File: config.mk
export PLATFORM = ihp-sg13g2
export DESIGN_NAME = anim_frame_sequencer
export DESIGN_NICKNAME = d
export VERILOG_FILES = /design/src/rtl/anim_frame_sequencer.sv
export SDC_FILE = /design/constraint.sdc
export NUM_CORES = 1
export LEC_CHECK = 0
export BUFFER_PORTS_ARGS = -buffer_cell sg13g2_buf_2
export CAP_MARGIN = 20
export CORE_UTILIZATION = 55
export CTS_CLUSTER_SIZE = 6
export DETAILED_ROUTE_END_ITERATION = 10
export PLACE_DENSITY = 0.84
export SLEW_MARGIN = 20
export SYNTH_ARGS = -nofsm -noshare
export SYNTH_HDL_FRONTEND = slang
export SYNTH_SLANG_ARGS = --single-unit
File: constraint.sdc
create_clock -name clk_i -period 1.5 [get_ports clk_i]
set_input_delay 0.3 -clock clk_i [delete_from_list [all_inputs] [get_ports clk_i]]
set_output_delay 0.3 -clock clk_i [all_outputs]
set_load 0.005 [all_outputs]
File: src/rtl/anim_frame_sequencer.sv
// anim_frame_sequencer
//
// Frame-synchronous scroll-offset controller for the diagonal-line animation
// renderer. The horizontal offset advances only on vertical-blank pulses, so a
// displayed frame never tears. A small command port runs, pauses, single-steps
// or rewinds the animation.
//
// Optional feature: define ANIM_PINGPONG_EN to make the offset bounce between
// 0 and H_DISPLAY-1 instead of wrapping. Without the macro the offset wraps and
// no direction register exists.
//
// Ports:
//   clk_i          pixel clock, all logic on posedge
//   rst_i          synchronous active-high reset
//   vblank_start_i one-cycle pulse at the first non-display line
//   cmd_valid_i    command request
//   cmd_op_i       00 RUN, 01 PAUSE, 10 SINGLE_STEP, 11 REWIND
//   cmd_ready_o    command accepted when cmd_valid_i && cmd_ready_o
//   offset_o       current scroll offset, 0..H_DISPLAY-1
//   offset_upd_o   one-cycle pulse when the offset changes value or direction
//   running_o      high in the RUN state
//   frame_cnt_o    blank pulses since reset, wrapping
module anim_frame_sequencer #(
  parameter int unsigned H_DISPLAY = 640,
  parameter int unsigned STEP      = 1,
  parameter int unsigned FRAME_DIV = 1
) (
  input  logic        clk_i,
  input  logic        rst_i,
  input  logic        vblank_start_i,
  input  logic        cmd_valid_i,
  input  logic [1:0]  cmd_op_i,
  output logic        cmd_ready_o,
  output logic [9:0]  offset_o,
  output logic        offset_upd_o,
  output logic        running_o,
  output logic [15:0] frame_cnt_o
);

  localparam int unsigned DivW = (FRAME_DIV > 1) ? $clog2(FRAME_DIV) : 1;
  localparam logic [DivW-1:0] DivMax = DivW'(FRAME_DIV - 1);
  localparam logic [10:0] HDisp = 11'(H_DISPLAY);
  localparam logic [10:0] StepW = 11'(STEP);

  localparam logic [1:0] OpRun    = 2'b00;
  localparam logic [1:0] OpPause  = 2'b01;
  localparam logic [1:0] OpStep   = 2'b10;
  localparam logic [1:0] OpRewind = 2'b11;

  typedef enum logic [1:0] {
    StPaused   = 2'd0,
    StRun      = 2'd1,
    StStepPend = 2'd2
  } state_e;

  state_e          state_q, state_d;
  logic [9:0]      offset_q, offset_d;
  logic [DivW-1:0] div_q, div_d;
  logic [15:0]     frame_cnt_q, frame_cnt_d;
  logic            upd_q, upd_d;

  logic            cmd_acc;
  logic            advance;
  logic [10:0]     sum;
  logic [9:0]      adv_off;

`ifdef ANIM_PINGPONG_EN
  localparam logic [10:0] HTop2 = 11'(2 * (H_DISPLAY - 1));

  logic              dir_q, dir_d;
  logic              adv_dir;
  logic signed [11:0] diff;

  // Reflect off the top or bottom edge; direction flips only on an overshoot.
  always_comb begin
    sum     = {1'b0, offset_q} + StepW;
    diff    = $signed({2'b00, offset_q}) - $signed({1'b0, StepW});
    adv_off = offset_q;
    adv_dir = dir_q;
    if (!dir_q) begin
      if (sum > HDisp - 11'd1) begin
        adv_off = 10'(HTop2 - sum);
        adv_dir = 1'b1;
      end else begin
        adv_off = sum[9:0];
      end
    end else begin
      if (diff < 0) begin
        adv_off = 10'(-diff);
        adv_dir = 1'b0;
      end else begin
        adv_off = diff[9:0];
      end
    end
  end
`else
  always_comb begin
    sum     = {1'b0, offset_q} + StepW;
    adv_off = (sum >= HDisp) ? 10'(sum - HDisp) : sum[9:0];
  end
`endif

  assign cmd_ready_o = !rst_i && (state_q != StStepPend);
  assign cmd_acc     = cmd_valid_i && cmd_ready_o;

  // Blank pulse is evaluated against the current state first; an accepted
  // command then overrides the next state (and REWIND overrides any advance).
  always_comb begin
    state_d     = state_q;
    offset_d    = offset_q;
    div_d       = div_q;
    frame_cnt_d = frame_cnt_q + 16'(vblank_start_i);
    advance     = 1'b0;
`ifdef ANIM_PINGPONG_EN
    dir_d       = dir_q;
`endif

    if (vblank_start_i) begin
      unique case (state_q)
        StRun: begin
          if (div_q == DivMax) begin
            div_d   = '0;
            advance = 1'b1;
          end else begin
            div_d = div_q + DivW'(1);
          end
        end
        StStepPend: begin
          advance = 1'b1;
          state_d = StPaused;
        end
        default: ;
      endcase
    end

    if (advance) begin
      offset_d = adv_off;
`ifdef ANIM_PINGPONG_EN
      dir_d    = adv_dir;
`endif
    end

    if (cmd_acc) begin
      unique case (cmd_op_i)
        OpRun: begin
          if (state_q != StRun) begin
            state_d = StRun;
            div_d   = '0;
          end
        end
        OpPause:  state_d = StPaused;
        OpStep:   state_d = StStepPend;
        OpRewind: begin
          offset_d = '0;
          div_d    = '0;
`ifdef ANIM_PINGPONG_EN
          dir_d    = 1'b0;
`endif
        end
        default: ;
      endcase
    end

`ifdef ANIM_PINGPONG_EN
    upd_d = (offset_d != offset_q) || (dir_d != dir_q);
`else
    upd_d = (offset_d != offset_q);
`endif
  end

  always_ff @(posedge clk_i) begin
    if (rst_i) begin
      state_q     <= StPaused;
      offset_q    <= '0;
      div_q       <= '0;
      frame_cnt_q <= '0;
      upd_q       <= 1'b0;
`ifdef ANIM_PINGPONG_EN
      dir_q       <= 1'b0;
`endif
    end else begin
      state_q     <= state_d;
      offset_q    <= offset_d;
      div_q       <= div_d;
      frame_cnt_q <= frame_cnt_d;
      upd_q       <= upd_d;
`ifdef ANIM_PINGPONG_EN
      dir_q       <= dir_d;
`endif
    end
  end

  assign offset_o     = offset_q;
  assign offset_upd_o = upd_q;
  assign running_o    = (state_q == StRun);
  assign frame_cnt_o  = frame_cnt_q;

endmodule

==> results of run 1 <==
==> critical path, cell delays in order (launching register included) <==
cell	delay (ps)
sg13g2_dfrbpq_1	220
sg13g2_nor2b_1	230
sg13g2_a22oi_1	280
sg13g2_nor4_1	230
sg13g2_xnor2_1	130
sg13g2_nor2_1	40
==> registers in the layout (all words and copies together), names as in the netlist <==
name and flops:
offset_upd_o 1, state_q 2, frame_cnt_o 16, offset_o 10, div_q 1
==> synthesized netlist by cell type <==
cell type,instances,area [um^2]
sg13g2_a22oi_1,2,21.7
sg13g2_nor3_1,5,45.4
sg13g2_nand3_1,6,54.4
sg13g2_tiehi,1,7.26
sg13g2_and4_2,1,16.3
sg13g2_nor4_1,6,65.3
sg13g2_mux2_1,1,18.1
sg13g2_nand3b_1,1,12.7
sg13g2_buf_4,1,14.5
sg13g2_dfrbpq_1,30,1470
sg13g2_buf_8,2,47.2
sg13g2_a21oi_1,2,18.1
sg13g2_nand2_1,15,109
sg13g2_inv_1,9,49.0
sg13g2_xnor2_1,8,116
sg13g2_and3_1,1,12.7
sg13g2_nand4_1,7,76.2
sg13g2_nand2b_1,4,36.3
sg13g2_a221oi_1,4,58.1
sg13g2_a21o_1,1,12.7
sg13g2_xor2_1,15,218
sg13g2_and4_1,2,29.0
sg13g2_and2_1,1,9.07
sg13g2_o21ai_1,6,54.4
sg13g2_nor2_1,30,218
sg13g2_nor2b_1,3,27.2
sg13g2_or2_1,2,18.1
sg13g2_buf_1,5,36.3
==> worst paths after layout <==
kind,from,end,slack [ps]
worst max-delay path,state_q[1],offset_o[5],240
worst min-delay path,rst_i,state_q[0],220
worst min register to register,div_q,div_q,320
worst max register to register,state_q[1],offset_o[5],240
==> per-layer routing <==
metal   up-vias  share of wire, %  GRT usage (%)
Metal5        -                 0              0
Metal4        0               2.2              0
Metal2      577                55           17.0
Metal1      719                 -              -
Metal3       16                43           9.54
==> cells by family after synthesis <==
| group | Yosys count |
|---|---|
| AND/OR/NAND/NOR | 84 |
| AO/OA/AOI/OAI | 15 |
| other | 1 |
| flip-flops | 30 |
| XOR/XNOR | 23 |
| buffers and inverters | 17 |
| multiplexers | 1 |
==> cells in the final DEF, fill, tap and decap left out <==
cell type	instances
sg13g2_a22oi_1	2
sg13g2_buf_1	8
sg13g2_nor2b_1	3
sg13g2_buf_2	34
sg13g2_nor4_1	6
sg13g2_or2_1	2
sg13g2_nor3_1	5
sg13g2_a221oi_1	4
sg13g2_nand2_1	15
sg13g2_tiehi	30
sg13g2_nand4_1	7
sg13g2_a21o_1	1
sg13g2_and3_1	1
sg13g2_and4_2	1
sg13g2_and4_1	2
sg13g2_buf_4	9
sg13g2_dfrbpq_1	30
sg13g2_nand3_1	6
sg13g2_nand2b_1	4
sg13g2_o21ai_1	6
sg13g2_nand3b_1	1
sg13g2_mux2_1	1
sg13g2_xnor2_1	8
sg13g2_and2_1	1
sg13g2_xor2_1	15
sg13g2_inv_1	11
sg13g2_a21oi_1	2
sg13g2_nor2_1	30
==> power breakdown <==
group | switching [mW] | internal [mW]
clock network | 0.186 | 0.223
registers | 0.00806 | 1.09
logic | 0.0397 | 0.0255
total | 0.234 | 1.34
==> layout make-up <==
| type | count | area (um^2) |
|---|---|---|
| clock buffer | 9 | 131 |
| clock inverter | 2 | 10.9 |
| fill | 237 | 1380 |
| inverter | 9 | 49.0 |
| multi-input combinational | 123 | 1250 |
| sequential | 30 | 1470 |
| tie | 30 | 218 |
| timing repair buffer | 42 | 367 |
==> per-stage QoR <==
stage               hold WS, ps  worst slack, ps  utilization [%]  instance area, um^2  instances
global route                213              115             71.7                 3490        245
floorplan                   266              290                -                 3080        200
global placement            284              258             68.8                 3350        234
detailed placement          299              237             68.8                 3350        234
CTS                         213              235             71.7                 3490        245
finish                      220              235             71.7                 3490        245
==> metrics.log, run 1 <==
INFO  metric cts_repair_resize_count = 0
INFO  metric clk_transition_reported_paths = 40 ps
INFO  metric io-pin-count = 35
INFO  metric floorplan.die.width = 107 um
INFO  metric wl_metal4 = 104 um
INFO  metric grt_antenna_before_repair = 0
INFO  metric finalClockSkew = 6.77 ps
INFO  metric numClockSinks = 30
INFO  metric hold_class = in2reg
INFO  metric max_clk_rate = 0.791 GHz
INFO  metric routedWlPerCell = 19.6 um
INFO  metric synthesis.area = 2870 um^2
INFO  metric timing.final.max_slew_violations = 0
INFO  metric worst_ep_required_time = 1600 ps
INFO  metric clock_tree.htree_level_count = 3
INFO  metric num_vias = 1312
INFO  metric ys_ff_latch = 30
INFO  metric detail_route.wirelength.metal2 = 2640 um
INFO  metric layout-area-overhead-vs-synth = 21.6%
INFO  metric post-route-period-util = 84.3%
INFO  metric cts_buffers = 9
INFO  metric vdd_ir_drop_max = 0.00274 V
INFO  metric number_of_global_route_vias_before_repair = 1324
INFO  metric cap_violations = 0
INFO  metric num-nets-final = 251
INFO  metric cp-start-kind = flop
INFO  metric worst_path_class_setup = reg2reg
INFO  metric std_cell_rows = 18
INFO  metric synth_warnings = 1
INFO  metric latest_clock_arrival_within_the_worst_skew_pair = 220 ps
INFO  metric clock_tree.buffer_depth = 2
INFO  metric place.gp.congestion = 0.497
INFO  metric crit_path_end_kind = flop
INFO  metric critical_path_arrival = 1360 ps
INFO  metric drt_iter0_markers = 76
INFO  metric chip_height = 107 um
INFO  metric syn-instance-count = 171
INFO  metric worstMarginPinSlew = 335 ps
INFO  metric yosys.area_share.xor_xnor = 11.6%
INFO  metric timing.final.crit_period = 1260 ps
INFO  metric report.power.total = 1.58 mW
INFO  metric buffer_ports.inserted = 34
INFO  metric synthDistinctLibCells = 28
INFO  metric setup_viol = 0
INFO  metric slew_headroom = 86.7%
INFO  metric clock-root-buffer = sg13g2_buf_4
INFO  metric die_area = 11500 um^2
INFO  metric grtUsageTotal = 6.40%
INFO  metric dr_wl_metal3 = 2050 um
INFO  metric worstHoldPathCells = 2
INFO  metric grt_overflow_total = 0
INFO  metric grt_max_degree = 9
INFO  metric layout-drive-gt1-share = 18.0%
INFO  metric power.leakage = 100 nW
INFO  metric multiplexer_area_fraction_after_synthesis = 0.632%
INFO  metric powerDensity = 451 nW/um^2
INFO  metric final_hold_violating_endpoints = 0
INFO  metric synth_comb_area_leader = simple AND/OR/NAND/NOR gates
INFO  metric routed_wl = 4790 um
INFO  metric postCtsSetupBuffers = 0
INFO  metric drv_fanout = 0
INFO  metric tapCellCount = 0
INFO  metric vias_per_cell = 5.36
INFO  metric hold_buffers = 0
INFO  metric route.detailed.drc = 0
INFO  metric synth-seq-area-share = 51.2%
INFO  metric rr_worst_depth = 5
INFO  metric floorplan.core_area = 4870 um^2
INFO  metric timing.setup.tns = 0 ps
INFO  metric num_antenna_cells = 0
INFO  metric outcome = complete, no violations
INFO  metric dp_hpwl = 3770 um
INFO  metric critical_path_peak_fanout = 7
INFO  metric antenna_left = 0
INFO  metric initial_core_util = 59.0%
INFO  metric grt_first_pass_wirelength = 7870 um
INFO  metric synth_compound_gate_area_share = 5.75%
INFO  metric detail_route.first_pass.iterations = 4
INFO  metric avgSynthCellArea = 16.8 um^2
INFO  metric cts_tree = done
INFO  metric fraction_of_the_mapped_netlist_area_in_simple_logic_gates = 25.4%
INFO  metric rsz0062_at_grt = false
Power figures use the tool's default switching activity.
==> run 2, diff against run 1 <==
clock period = 1.22 ns   (was 1.5 ns; I/O delays follow)
==> metrics.log, run 2 (synthesized netlist as in run 1, its figures left out) <==
INFO  metric outcome = complete, no violations (unchanged)
INFO  metric hold_path_end = offset_upd_o (was state_q[0])
INFO  metric routedWlPerCell = 18.2 um (was 19.6 um)
INFO  metric setup_viol = 0 (unchanged)
INFO  metric numClockSinks = 30 (unchanged)
INFO  metric floorplan.die.width = 107 um (unchanged)
INFO  metric critical_path_arrival = 1230 ps (was 1360 ps)
INFO  metric timing.setup.tns = 0 ps (unchanged)
INFO  metric max_clk_rate = 0.878 GHz (was 0.791 GHz)
INFO  metric rr_endpoint = offset_o[8] (was offset_o[5])
INFO  metric worstMarginPinSlew = 277 ps (was 335 ps)
INFO  metric cap_violations = 0 (unchanged)
INFO  metric min_from = rst_i (unchanged)
INFO  metric largest_register_ffs = 16 (unchanged)
INFO  metric number_of_global_route_vias_before_repair = 1287 (was 1324)
INFO  metric most_common_cell_after_layout_fill_and_taps_aside = sg13g2_buf_2 (unchanged)
INFO  metric vdd_ir_drop_max = 0.00396 V (was 0.00274 V)
INFO  metric critical_path_peak_fanout = 5 (was 7)
INFO  metric timing.hold.ws = 190 ps (was 220 ps)
INFO  metric gr_peak_layer = Metal2 (unchanged)
INFO  metric initial_core_util = 59.0% (unchanged)
INFO  metric buffer_ports.inserted = 34 (unchanged)
INFO  metric num-nets-final = 257 (was 251)
INFO  metric timing.final.crit_period = 1140 ps (was 1260 ps)
INFO  metric crit_path_end_kind = flop (unchanged)
INFO  metric drv_fanout = 0 (unchanged)
INFO  metric tapCellCount = 0 (unchanged)
INFO  metric slew_headroom = 89.0% (was 86.7%)
INFO  metric power.leakage = 98.7 nW (was 100 nW)
INFO  metric floorplan.core_area = 4870 um^2 (unchanged)
INFO  metric io-pin-count = 35 (unchanged)
INFO  metric setup.reg_to_reg.worst_slack = 80 ps (was 240 ps)
INFO  metric cp-start-kind = flop (unchanged)
INFO  metric num_antenna_cells = 0 (unchanged)
INFO  metric grt_metal3_usage = 9.15% (was 9.54%)
INFO  metric place.gp.congestion = 0.508 (was 0.497)
INFO  metric chip_height = 107 um (unchanged)
INFO  metric metal2_usage = 15.5% (was 17.0%)
INFO  metric clk_transition_reported_paths = 40 ps (about the same)
INFO  metric worstHoldPathCells = 2 (unchanged)
INFO  metric dp_hpwl = 3610 um (was 3770 um)
INFO  metric multiInputGateArea = 1250 um^2 (unchanged)
INFO  metric latest_clock_arrival_within_the_worst_skew_pair = 220 ps (about the same)
INFO  metric clock-root-buffer = sg13g2_buf_4 (unchanged)
INFO  metric antenna_left = 0 (unchanged)
INFO  metric final_area = 3540 um^2 (was 3490 um^2)
INFO  metric grt_max_degree = 9 (unchanged)
INFO  metric rsz0062_at_grt = false (unchanged)
INFO  metric routed_wl = 4580 um (was 4790 um)
INFO  metric postLayoutCoreUtil = 72.7% (was 71.7%)
INFO  metric placedInstanceArea = 3390 um^2 (was 3350 um^2)
INFO  metric detail_route.first_pass.iterations = 4 (unchanged)
INFO  metric hold_class = in2reg (unchanged)
INFO  metric grtUsageTotal = 5.96% (was 6.40%)
INFO  metric clock_tree.htree_level_count = 3 (unchanged)
INFO  metric cts_tree = done (unchanged)
INFO  metric r2r-start = offset_o[4] (was state_q[1])
INFO  metric worst_ep_required_time = 1310 ps (was 1600 ps)
INFO  metric ff_latch_area = 1470 um^2 (unchanged)
INFO  metric timing.final.max_slew_violations = 0 (unchanged)
INFO  metric die_area = 11500 um^2 (unchanged)
INFO  metric grt_antenna_before_repair = 0 (unchanged)
INFO  metric final_hold_violating_endpoints = 0 (unchanged)
INFO  metric grt_first_pass_wirelength = 7450 um (was 7870 um)
INFO  metric post-route-period-util = 93.4% (was 84.3%)
INFO  metric final_cell_mix = sg13g2_buf_2 (35), sg13g2_nor2_1 (30), sg13g2_dfrbpq_1 (30), sg13g2_tiehi (30) (was sg13g2_buf_2 (34), sg13g2_nor2_1 (30), sg13g2_dfrbpq_1 (30), sg13g2_tiehi (30))
INFO  metric vias_per_cell = 5.16 (was 5.36)
INFO  metric final.fill_count = 232 (was 237)
INFO  metric cts_buffers = 9 (unchanged)
INFO  metric powerDensity = 545 nW/um^2 (was 451 nW/um^2)
INFO  metric grt_overflow_total = 0 (unchanged)
INFO  metric route.detailed.drc = 0 (unchanged)
INFO  metric layout-drive-gt1-share = 17.9% (was 18.0%)
INFO  metric grtUsagemetal4 = 0% (unchanged)
INFO  metric clock_tree.buffer_depth = 2 (unchanged)
INFO  metric num_vias = 1296 (was 1312)
INFO  metric rr_worst_depth = 5 (unchanged)
INFO  metric finalClockSkew = 2.56 ps (was 6.77 ps)
INFO  metric std_cell_rows = 18 (unchanged)
INFO  metric drt_iter0_markers = 80 (was 76)
INFO  metric worst_path_class_setup = reg2reg (unchanged)
INFO  metric layout-area-overhead-vs-synth = 23.2% (was 21.6%)
-- run 2: worst max-delay path by stage --
stage / start / endpoint / slack [ps] / cells after the start
2_1_floorplan: vblank_start_i / frame_cnt_o[11] / 70 / 8
3_3_place_gp: vblank_start_i / frame_cnt_o[11] / 90 / 6
3_5_place_dp: vblank_start_i / frame_cnt_o[11] / 40 / 6
4_1_cts: offset_o[4] / offset_o[8] / 100 / 5
5_1_grt: offset_o[4] / offset_o[8] / 7 / 5
6_report: offset_o[4] / offset_o[8] / 80 / 5
-- run 2: layout make-up --
cell class	count	area share, %
clock buffers	9	3.69
repair buffers	48	11.6
tie cells	30	6.16
multi-input cells	123	35.2
clock inverters	2	0.308
flip-flops and latches	30	41.6
inverters	9	1.39
-- run 2: what timing repair did --
action,in CTS,in global routing
endpoints found under the setup margin,0,1
gates resized for setup,0,1
hold buffers,0,0
setup buffers,0,0
-- run 2: metal layers --
layer   wire [um]  up-vias
Metal2       2530      539
Metal3       1950       27
Metal1          -      728
Metal4         91        2
Metal5         10        -
-- run 2: report_power, final --
part / switching (mW) / total (mW) / internal [mW]
combinational: 0.0493 / 0.0829 / 0.0336
clock: 0.217 / 0.490 / 0.273
sequential: 0.00759 / 1.35 / 1.35
-- run 2: stage by stage --
| step | total power, mW | cells | setup slack [ps] |
|---|---|---|---|
| 6_report | 1.93 | 251 | 81.1 |
| 5_1_grt | 1.99 | 251 | 7.39 |
| 4_1_cts | 1.94 | 251 | 97.4 |
| 3_5_place_dp | 1.45 | 240 | 41.5 |
| 3_3_place_gp | 1.45 | 240 | 85.4 |
| 2_1_floorplan | 1.42 | 200 | 66.2 |
-- run 2: worst max-delay path, cell delays in order, from the launching register on --
cell and delay [ps]:
sg13g2_dfrbpq_1 240, sg13g2_nand4_1 290, sg13g2_o21ai_1 220, sg13g2_a21o_1 150, sg13g2_a221oi_1 60, sg13g2_nor2_1 60
==> run 3, diff against run 2 <==
CTS_BUF_LIST = sg13g2_buf_16   (was not set)
==> metrics.log, run 3 (synthesized netlist as in run 1, its figures left out) <==
INFO  metric powerDensity = 747 nW/um^2 (was 545 nW/um^2)
INFO  metric antenna_left = 0 (unchanged)
INFO  metric initial_core_util = 59.0% (unchanged)
INFO  metric r2r-start = frame_cnt_o[4] (was offset_o[4])
INFO  metric num-nets-final = 257 (unchanged)
INFO  metric final_area = 3820 um^2 (was 3540 um^2)
INFO  metric grt_first_pass_wirelength = 7920 um (was 7450 um)
INFO  metric routedWlPerCell = 19.0 um (was 18.2 um)
INFO  metric finalClockSkew = 3.09 ps (was 2.56 ps)
INFO  metric place.gp.congestion = 0.508 (unchanged)
INFO  metric num_vias = 1322 (was 1296)
INFO  metric postLayoutCoreUtil = 78.6% (was 72.7%)
INFO  metric clock_tree.buffer_depth = 2 (unchanged)
INFO  metric number_of_global_route_vias_before_repair = 1318 (was 1287)
INFO  metric timing.final.max_slew_violations = 0 (unchanged)
INFO  metric grtUsageTotal = 6.36% (was 5.96%)
INFO  metric critical_path_arrival = 1160 ps (was 1230 ps)
INFO  metric drv_fanout = 0 (unchanged)
INFO  metric setup_viol = 0 (unchanged)
INFO  metric power.leakage = 93.2 nW (was 98.7 nW)
INFO  metric numClockSinks = 30 (unchanged)
INFO  metric chip_height = 107 um (unchanged)
INFO  metric detail_route.wirelength.metal2 = 2690 um (was 2530 um)
INFO  metric most_common_cell_after_layout_fill_and_taps_aside = sg13g2_buf_2 (unchanged)
INFO  metric outcome = complete, no violations (unchanged)
INFO  metric post-route-period-util = 93.1% (was 93.4%)
INFO  metric timing.final.crit_period = 1140 ps (about the same)
INFO  metric setup.reg_to_reg.worst_slack = 80 ps (about the same)
INFO  metric hold_class = in2reg (unchanged)
INFO  metric slew_headroom = 89.0% (about the same)
INFO  metric routed_wl = 4780 um (was 4580 um)
INFO  metric vdd_ir_drop_max = 0.00553 V (was 0.00396 V)
INFO  metric dp_hpwl = 3610 um (unchanged)
INFO  metric worst_setup_path_endpoint = frame_cnt_o[15] (was offset_o[8])
INFO  metric placedInstanceArea = 3390 um^2 (unchanged)
INFO  metric latest_clock_arrival_within_the_worst_skew_pair = 160 ps (was 220 ps)
INFO  metric detail_route.first_pass.iterations = 4 (unchanged)
INFO  metric tapCellCount = 0 (unchanged)
INFO  metric clock-root-buffer = sg13g2_buf_16 (was sg13g2_buf_4)
INFO  metric final_hold_violating_endpoints = 0 (unchanged)
INFO  metric std_cell_rows = 18 (unchanged)
INFO  metric num_antenna_cells = 0 (unchanged)
INFO  metric io-pin-count = 35 (unchanged)
INFO  metric cap_violations = 0 (unchanged)
INFO  metric layout-area-overhead-vs-synth = 33.2% (was 23.2%)
INFO  metric rr_worst_depth = 5 (unchanged)
INFO  metric grt_max_degree = 9 (unchanged)
INFO  metric floorplan.die.width = 107 um (unchanged)
INFO  metric timing.setup.tns = 0 ps (unchanged)
INFO  metric grt_overflow_total = 0 (unchanged)
INFO  metric cts_tree = done (unchanged)
INFO  metric layout-drive-gt1-share = 18.3% (was 17.9%)
INFO  metric critPathLaunch = frame_cnt_o[4] (was offset_o[4])
INFO  metric final_cell_mix = sg13g2_buf_2 (35), sg13g2_nor2_1 (30), sg13g2_dfrbpq_1 (30), sg13g2_tiehi (30) (unchanged)
INFO  metric clock_tree.htree_level_count = 3 (unchanged)
INFO  metric final.fill_count = 197 (was 232)
INFO  metric vias_per_cell = 5.27 (was 5.16)
INFO  metric wl_metal4 = 137 um (was 91 um)
INFO  metric grt_antenna_before_repair = 0 (unchanged)
INFO  metric dr_wl_metal3 = 1950 um (about the same)
INFO  metric floorplan.core_area = 4870 um^2 (unchanged)
INFO  metric cts_buffers = 9 (unchanged)
INFO  metric worst_path_class_setup = reg2reg (unchanged)
INFO  metric rsz0062_at_grt = false (unchanged)
INFO  metric clk_transition_reported_paths = 20 ps (was 40 ps)
INFO  metric buffer_ports.inserted = 34 (unchanged)
INFO  metric dp_worst_setup_slack = 41.5 ps (unchanged)
INFO  metric route.detailed.drc = 0 (unchanged)
INFO  metric postCtsSetupBuffers = 0 (unchanged)
INFO  metric worstMarginPinSlew = 275 ps (was 277 ps)
INFO  metric critical_path_peak_fanout = 8 (was 5)
INFO  metric drt_iter0_markers = 63 (was 80)
INFO  metric final.setup.worst_slack = 84.7 ps (was 81.1 ps)
INFO  metric max_clk_rate = 0.881 GHz (was 0.878 GHz)
INFO  metric largest_register_ffs = 16 (unchanged)
INFO  metric top_layer_used = Metal4 (was Metal5)
INFO  metric worst_ep_required_time = 1250 ps (was 1310 ps)
INFO  metric cp-start-kind = flop (unchanged)
INFO  metric crit_path_end_kind = flop (unchanged)
INFO  metric rr_endpoint = frame_cnt_o[15] (was offset_o[8])
INFO  metric die_area = 11500 um^2 (unchanged)
run 3: cell count changes in the layout (fill, tap and decap cells not counted):
cell	before	now
sg13g2_buf_16	0	9
sg13g2_buf_4	9	0
sg13g2_nor4_1	6	5
sg13g2_nor4_2	0	1
run 3: timing repair:
item                                    CTS  global route
endpoints found under the setup margin    0             8
hold buffers                              0             0
resized for setup                         0             2
run 3: worst min-delay path by stage:
stage                     cells past startpoint  start  slack [ps]           end
final                                         2  rst_i         260  offset_upd_o
after floorplan                               2  div_q         270         div_q
after global placement                        2  div_q         280         div_q
after global routing                          2  rst_i         270  offset_upd_o
after CTS                                     2  rst_i         250  offset_upd_o
after detailed placement                      2  div_q         300         div_q
run 3: critical path: stages, from the launching register on:
cell and delay, ps:
sg13g2_dfrbpq_1 220, sg13g2_and4_2 200, sg13g2_and3_1 230, sg13g2_nand4_1 160
sg13g2_xor2_1 130, sg13g2_nor2_1 80
run 3: per-layer routing:
layer   vias up  global-route usage [%]
Metal3       29                    9.21
Metal5        -                       0
Metal1      726                       -
Metal2      567                    17.2
Metal4        0                       0
run 3: metrics by stage:
stage | hold WS (ps) | total power [mW] | instances
after floorplan | 266 | 1.42 | 200
after global placement | 284 | 1.45 | 240
after detailed placement | 298 | 1.45 | 240
after CTS | 253 | 2.87 | 251
after global routing | 268 | 2.92 | 251
final | 258 | 2.86 | 251
run 3: report_power, final:
part / internal, mW / total (mW) / switching (mW)
registers: 1.35 / 1.36 / 0.00776
clock network: 1.07 / 1.41 / 0.341
logic: 0.0338 / 0.0854 / 0.0516
run 3: final cells by class:
cell class / count / area, um^2 / share of cell area (%)
sequential: 30 / 1470 / 38.4
tie: 30 / 218 / 5.69
clock inverter: 2 / 10.9 / 0.285
multi-input combinational: 123 / 1260 / 32.9
timing repair buffer: 48 / 412 / 10.8
clock buffer: 9 / 408 / 10.7
inverter: 9 / 49.0 / 1.28
